**src/rtl/icache.sv**
```systemverilog
// Direct-mapped, read-only instruction cache.
// Serves core fetch requests from a valid/tag/data array and refills a whole
// line from instruction memory (one word per beat) on a miss. A flush pulse
// invalidates every line on the next IDLE cycle.
module icache #(
    parameter int LINES          = 16,
    parameter int WORDS_PER_LINE = 4
) (
    input  logic        clk,
    input  logic        rst_n,
    input  logic        icache_req,
    input  logic [31:0] icache_addr,
    input  logic        icache_flush,
    output logic        icache_valid,
    output logic [31:0] icache_data,
    output logic        mem_req,
    output logic [31:0] mem_addr,
    input  logic [31:0] mem_rdata,
    input  logic        mem_rvalid
);

    localparam int OFF_W = $clog2(WORDS_PER_LINE);
    localparam int IDX_W = $clog2(LINES);
    localparam int OB    = 2 + OFF_W;
    localparam int TAG_W = 32 - OB - IDX_W;

    typedef enum logic [1:0] {
        IDLE   = 2'd0,
        REFILL = 2'd1,
        RESP   = 2'd2
    } state_t;

    state_t             state_r;
    logic [LINES-1:0]   valid_r;
    logic               flush_pending_r;
    logic [OFF_W-1:0]   beat_r;
    logic [OFF_W-1:0]   fill_off_r;
    logic [IDX_W-1:0]   fill_idx_r;
    logic [TAG_W-1:0]   fill_tag_r;

    logic [TAG_W-1:0]   tag_mem_r  [LINES];
    logic [31:0]        data_mem_r [LINES*WORDS_PER_LINE];

    logic [OFF_W-1:0]   req_off_s;
    logic [IDX_W-1:0]   req_idx_s;
    logic [TAG_W-1:0]   req_tag_s;
    logic               hit_s;
    logic [31:0]        hit_word_s;
    logic               refill_wr_s;
    logic               last_beat_s;
    logic               flush_now_s;
    logic               unused_addr_s;

    // Byte-offset bits never select anything; kept only to document that.
    assign unused_addr_s = ^icache_addr[1:0];

    // Address decode, hit detection and refill write strobes.
    always_comb begin
        req_off_s   = icache_addr[OB-1:2];
        req_idx_s   = icache_addr[OB+IDX_W-1:OB];
        req_tag_s   = icache_addr[31:OB+IDX_W];
        hit_s       = 1'b0;
        hit_word_s  = data_mem_r[{req_idx_s, req_off_s}];
        if (valid_r[req_idx_s] && (tag_mem_r[req_idx_s] == req_tag_s)) begin
            hit_s = 1'b1;
        end else begin
            hit_s = 1'b0;
        end
        refill_wr_s = (state_r == REFILL) && mem_rvalid;
        last_beat_s = (beat_r == OFF_W'(WORDS_PER_LINE - 1));
        // A pulse arriving in IDLE is honoured immediately, same as a pending one.
        flush_now_s = flush_pending_r || icache_flush;
    end

    // Tag and data arrays: no reset, written only by refill beats.
    always_ff @(posedge clk) begin
        if (refill_wr_s) begin
            data_mem_r[{fill_idx_r, beat_r}] <= mem_rdata;
            if (last_beat_s) begin
                tag_mem_r[fill_idx_r] <= fill_tag_r;
            end
        end
    end

    // Control FSM with registered core and memory-side outputs.
    always_ff @(posedge clk or negedge rst_n) begin
        if (!rst_n) begin
            state_r         <= IDLE;
            valid_r         <= {LINES{1'b0}};
            flush_pending_r <= 1'b0;
            beat_r          <= {OFF_W{1'b0}};
            fill_off_r      <= {OFF_W{1'b0}};
            fill_idx_r      <= {IDX_W{1'b0}};
            fill_tag_r      <= {TAG_W{1'b0}};
            icache_valid    <= 1'b0;
            icache_data     <= 32'd0;
            mem_req         <= 1'b0;
            mem_addr        <= 32'd0;
        end else begin
            case (state_r)
                IDLE: begin
                    icache_valid <= 1'b0;
                    if (flush_now_s) begin
                        // Request (if any) is re-evaluated next cycle and misses.
                        valid_r         <= {LINES{1'b0}};
                        flush_pending_r <= 1'b0;
                    end else if (icache_req) begin
                        if (hit_s) begin
                            icache_data  <= hit_word_s;
                            icache_valid <= 1'b1;
                            state_r      <= RESP;
                        end else begin
                            valid_r[req_idx_s] <= 1'b0;
                            beat_r             <= {OFF_W{1'b0}};
                            fill_off_r         <= req_off_s;
                            fill_idx_r         <= req_idx_s;
                            fill_tag_r         <= req_tag_s;
                            mem_addr           <= {icache_addr[31:OB], {OB{1'b0}}};
                            mem_req            <= 1'b1;
                            state_r            <= REFILL;
                        end
                    end
                end
                REFILL: begin
                    flush_pending_r <= flush_pending_r | icache_flush;
                    if (mem_rvalid) begin
                        if (beat_r == fill_off_r) begin
                            icache_data <= mem_rdata;
                        end
                        beat_r   <= beat_r + OFF_W'(1);
                        mem_addr <= mem_addr + 32'd4;
                        if (last_beat_s) begin
                            valid_r[fill_idx_r] <= 1'b1;
                            mem_req             <= 1'b0;
                            icache_valid        <= 1'b1;
                            state_r             <= RESP;
                        end
                    end
                end
                RESP: begin
                    flush_pending_r <= flush_pending_r | icache_flush;
                    icache_valid    <= 1'b0;
                    state_r         <= IDLE;
                end
                default: begin
                    state_r      <= IDLE;
                    icache_valid <= 1'b0;
                    mem_req      <= 1'b0;
                end
            endcase
        end
    end

endmodule

```
**config.mk**
```make
export PLATFORM = asap7
export DESIGN_NAME = icache
export DESIGN_NICKNAME = d
export VERILOG_FILES = /design/src/rtl/icache.sv
export SDC_FILE = /design/constraint.sdc
export NUM_CORES = 2
export LEC_CHECK = 0
export ABC_AREA = 1
export BUFFER_PORTS_ARGS = -buffer_cell BUFx2_ASAP7_75t_R
export CORE_MARGIN = 1
export CORE_UTILIZATION = 45
export CORNER = TC
export DETAILED_ROUTE_END_ITERATION = 7
export PLACE_DENSITY = 0.64
export SLEW_MARGIN = 20
export SYNTH_ARGS = -nofsm -noshare
export SYNTH_HDL_FRONTEND = slang
export SYNTH_SLANG_ARGS = --single-unit
```
**constraint.sdc**
```tcl
# times in ps, capacitances in fF
create_clock -name clk -period 670 [get_ports clk]
set_input_delay 134 -clock clk [delete_from_list [all_inputs] [get_ports clk]]
set_output_delay 134 -clock clk [all_outputs]
set_load 2 [all_outputs]
```
==> flow_metrics.env <==
export IMPL_syn_area_per_cell_um2=0.127
export IMPL_die_h_um=64.7
export IMPL_placedCellCount=14000
export IMPL_path_clk_slew_ps=15
export IMPL_grtUsageTotal_pct=13.9
export IMPL_clock_sinks=2547
export IMPL_synth_cell_type_count=43
export IMPL_rsz0062_at_grt="no"
export IMPL_ios=135
export IMPL_worstHoldPathType="in -> reg"
export IMPL_startpoint_type="primary input"
export IMPL_vias=125000
export IMPL_yosys_area_top_type_share_pct=40.1
export IMPL_drive_above_1_share_pct=19.1
export IMPL_hpwlAfterDp_mm=30.6
export IMPL_cap_violations=0
export IMPL_setup_tns_ps=0
export IMPL_cts_tree="done"
export IMPL_dpl_instance_area_um2=1760
export IMPL_htreeDepth=4
export IMPL_die_width_um=64.7
export IMPL_holdPathStages=2
export IMPL_netlist_area_um2=1770
export IMPL_drv_slew=0
export IMPL_async_flop_share_pct=4.52
export IMPL_wl_m4_mm=6.12
export IMPL_status="completed"
export IMPL_coreArea_um2=3900
export IMPL_yosysTopAreaCell="DFFHQNx1"
export IMPL_synth_seq_area_share_pct=42.6
export IMPL_clk_latency_ps=128
export IMPL_gp_routability_congestion=0.590
export IMPL_yosysWarnings=1
export IMPL_drc=0
export IMPL_layout_cells_non_filler=14300
export IMPL_ys_top_cells_by_area="DFFHQNx1 (40%), AO21x1 (12%), NAND2x1 (12%)"
export IMPL_ctsHoldBuffers=0
export IMPL_ctsResizeCount=0
export IMPL_critPathRequiredTime_ps=768
export IMPL_max_slew_margin_rel_pct=11.5
export IMPL_synth_cells=13900
export IMPL_start_util_pct=45.3
export IMPL_drtIter0Drc=2663
export IMPL_ir_worst_vdd_mv=3.14
export IMPL_setup_viol=0
export IMPL_grt_pass1_vias=102000
export IMPL_cts_buffer_depth=4
export IMPL_synthFlopType="DFFHQNx1"
export IMPL_p_leak_nw=1720
export IMPL_antenna_cells=0
export IMPL_cts_buffers=145
export IMPL_final_cell_mix="AO21x1 (2500), NAND2x1 (2455), DFFHQNx1 (2432)"
export IMPL_avgViaCountPerCell=8.74
export IMPL_fin_area_um2=1840
export IMPL_nets=13600
export IMPL_fin_skew_ps=13.0
export IMPL_ys_seq_elements=2547
export IMPL_worstMarginPinSlew_ps=283
export IMPL_portBuffers=130
export IMPL_drtPass1Iterations=6
export IMPL_place_ws_ps=10.8
export IMPL_syn_to_final_growth_pct=4.25
export IMPL_min_period_ps=548
export IMPL_wire_per_inst_um=3.52
export IMPL_postCtsSetupRepairBufs=0
export IMPL_clockRootBuffer="BUFx16f"
export IMPL_cp_end_kind="flip-flop"
export IMPL_grt_pass1_wl_mm=69.7
export IMPL_crit_arrival_ps=646
export IMPL_crit_type="in -> reg"
export IMPL_setup_ws_ps=122
export IMPL_fmax_ghz=1.82
export IMPL_grt_overflow=0
export IMPL_grt_max_degree=91
export IMPL_layout_commonest_cell="AO21x1"
export IMPL_finalCritPeriodShare_pct=81.8
export IMPL_power_density_nw_per_um2=8260
export IMPL_detail_route_antenna_nets=0
export IMPL_fp_row_count=231
export IMPL_critPathMaxFanout=60
export IMPL_die_area_um2=4180
export IMPL_r2r_cells=7
export IMPL_wl_m3_mm=23.8
export IMPL_hold_viol=0
export IMPL_routedLengthm2_mm=19.4
export IMPL_power_mw=15.2
export IMPL_wl_mm=50.4
layout make-up:
cell class / count / area (µm²)
fill: 19700 / 2060
multi-input combinational: 9437 / 890
sequential: 2547 / 753
clock buffer: 232 / 77.3
timing repair buffer: 610 / 65.7
inverter: 644 / 28.6
tap: 695 / 20.3
tie: 117 / 5.12
clock inverter: 25 / 2.27
sequential cells by signal (all words and copies together), names as in the netlist:
| signal | count |
|---|---|
| data_mem_r | 2048 |
| fill_off_r | 2 |
| valid_r | 16 |
| icache_data | 32 |
| mem_addr | 30 |
| state_r | 2 |
| tag_mem_r | 384 |
| beat_r | 2 |
| flush_pending_r | 1 |
| icache_valid | 1 |
| fill_idx_r | 4 |
| mem_req | 1 |
| fill_tag_r | 24 |
final timing paths:
check / slack, ps / start / end
max in group asynchronous: 487 / rst_n / valid_r[7]
setup / recovery: 122 / icache_addr[4] / icache_data[2]
setup reg to reg: 160 / state_r[0] / data_mem_r[22][1]
hold reg to reg: 65 / data_mem_r[24][17] / data_mem_r[24][17]
hold / removal: 39 / icache_addr[8] / fill_tag_r[0]
min in group asynchronous: 45 / rst_n / mem_addr[30]
power breakdown:
group	switching, mW	internal (mW)
combinational	1.84	1.95
sequential	0.769	6.42
clock	1.67	2.57
critical path, cell delays in order:
cell     delay (ps)
BUFx8            28
BUFx6f           52
NOR2x1           41
OAI21x1          23
AOI21x1          15
NOR2x1           21
NAND2x1          13
XOR2x2           37
NOR2x1           14
NAND3x1          18
NOR2x1           22
NAND2x2          30
NAND2x2          21
INVx3            52
OAI21x1          23
NAND2x1          17
metrics by stage:
step	utilization, %	hold slack (ps)
floorplan	-	63.4
global placement	45.1	64.4
detailed placement	45.1	64.3
CTS	47.2	11.0
global route	47.2	24.9
finish	47.2	38.9
logic make-up after synthesis:
group,count (synthesis),synth area share [%]
AOI/OAI and AO/OA,5101,28.4
xor gates and xnor gates,34,0.309
other,2,0.00495
and+or+nand+nor,4302,21.6
DFF,2547,42.6
buffers and inverters,1895,7.02
per-layer routing:
| metal | GRT usage (%) | share of wire [%] | vias up |
|---|---|---|---|
| M5 | 1.99 | 2.1 | 2 |
| M3 | 27.9 | 47 | 7934 |
| M6 | 0 | 0.028 | 0 |
| M2 | 34.4 | 39 | 71700 |
| M4 | 3.42 | 12 | 499 |
| M1 | - | - | 44900 |
| M7 | 0 | 0 | - |
cells in the mapped netlist, types with 3 or more instances:
library cell / count
XNOR2x2: 3
BUFx4: 6
OR2x2: 9
OAI21x1: 319
OAI22x1: 3
INVx1: 634
AND4x1: 27
INVx2: 6
NOR3x1: 9
XOR2x2: 30
AO22x1: 29
NAND3x1: 57
AOI221x1: 9
AO32x1: 199
DFFASRHQNx1: 115
BUFx6f: 33
AOI211x1: 10
AO21x1: 2501
OR3x1: 36
OR4x1: 16
OA211x2: 12
NOR2x1: 1510
NAND2x1: 2455
AOI22x1: 49
AND2x2: 91
BUFx3: 42
AND3x1: 84
DFFHQNx1: 2432
AOI21x1: 400
BUFx2: 1149
BUFx5: 4
BUFx4f: 15
NAND2x2: 5
OA21x2: 1568
(Power assumes the default switching activity.)
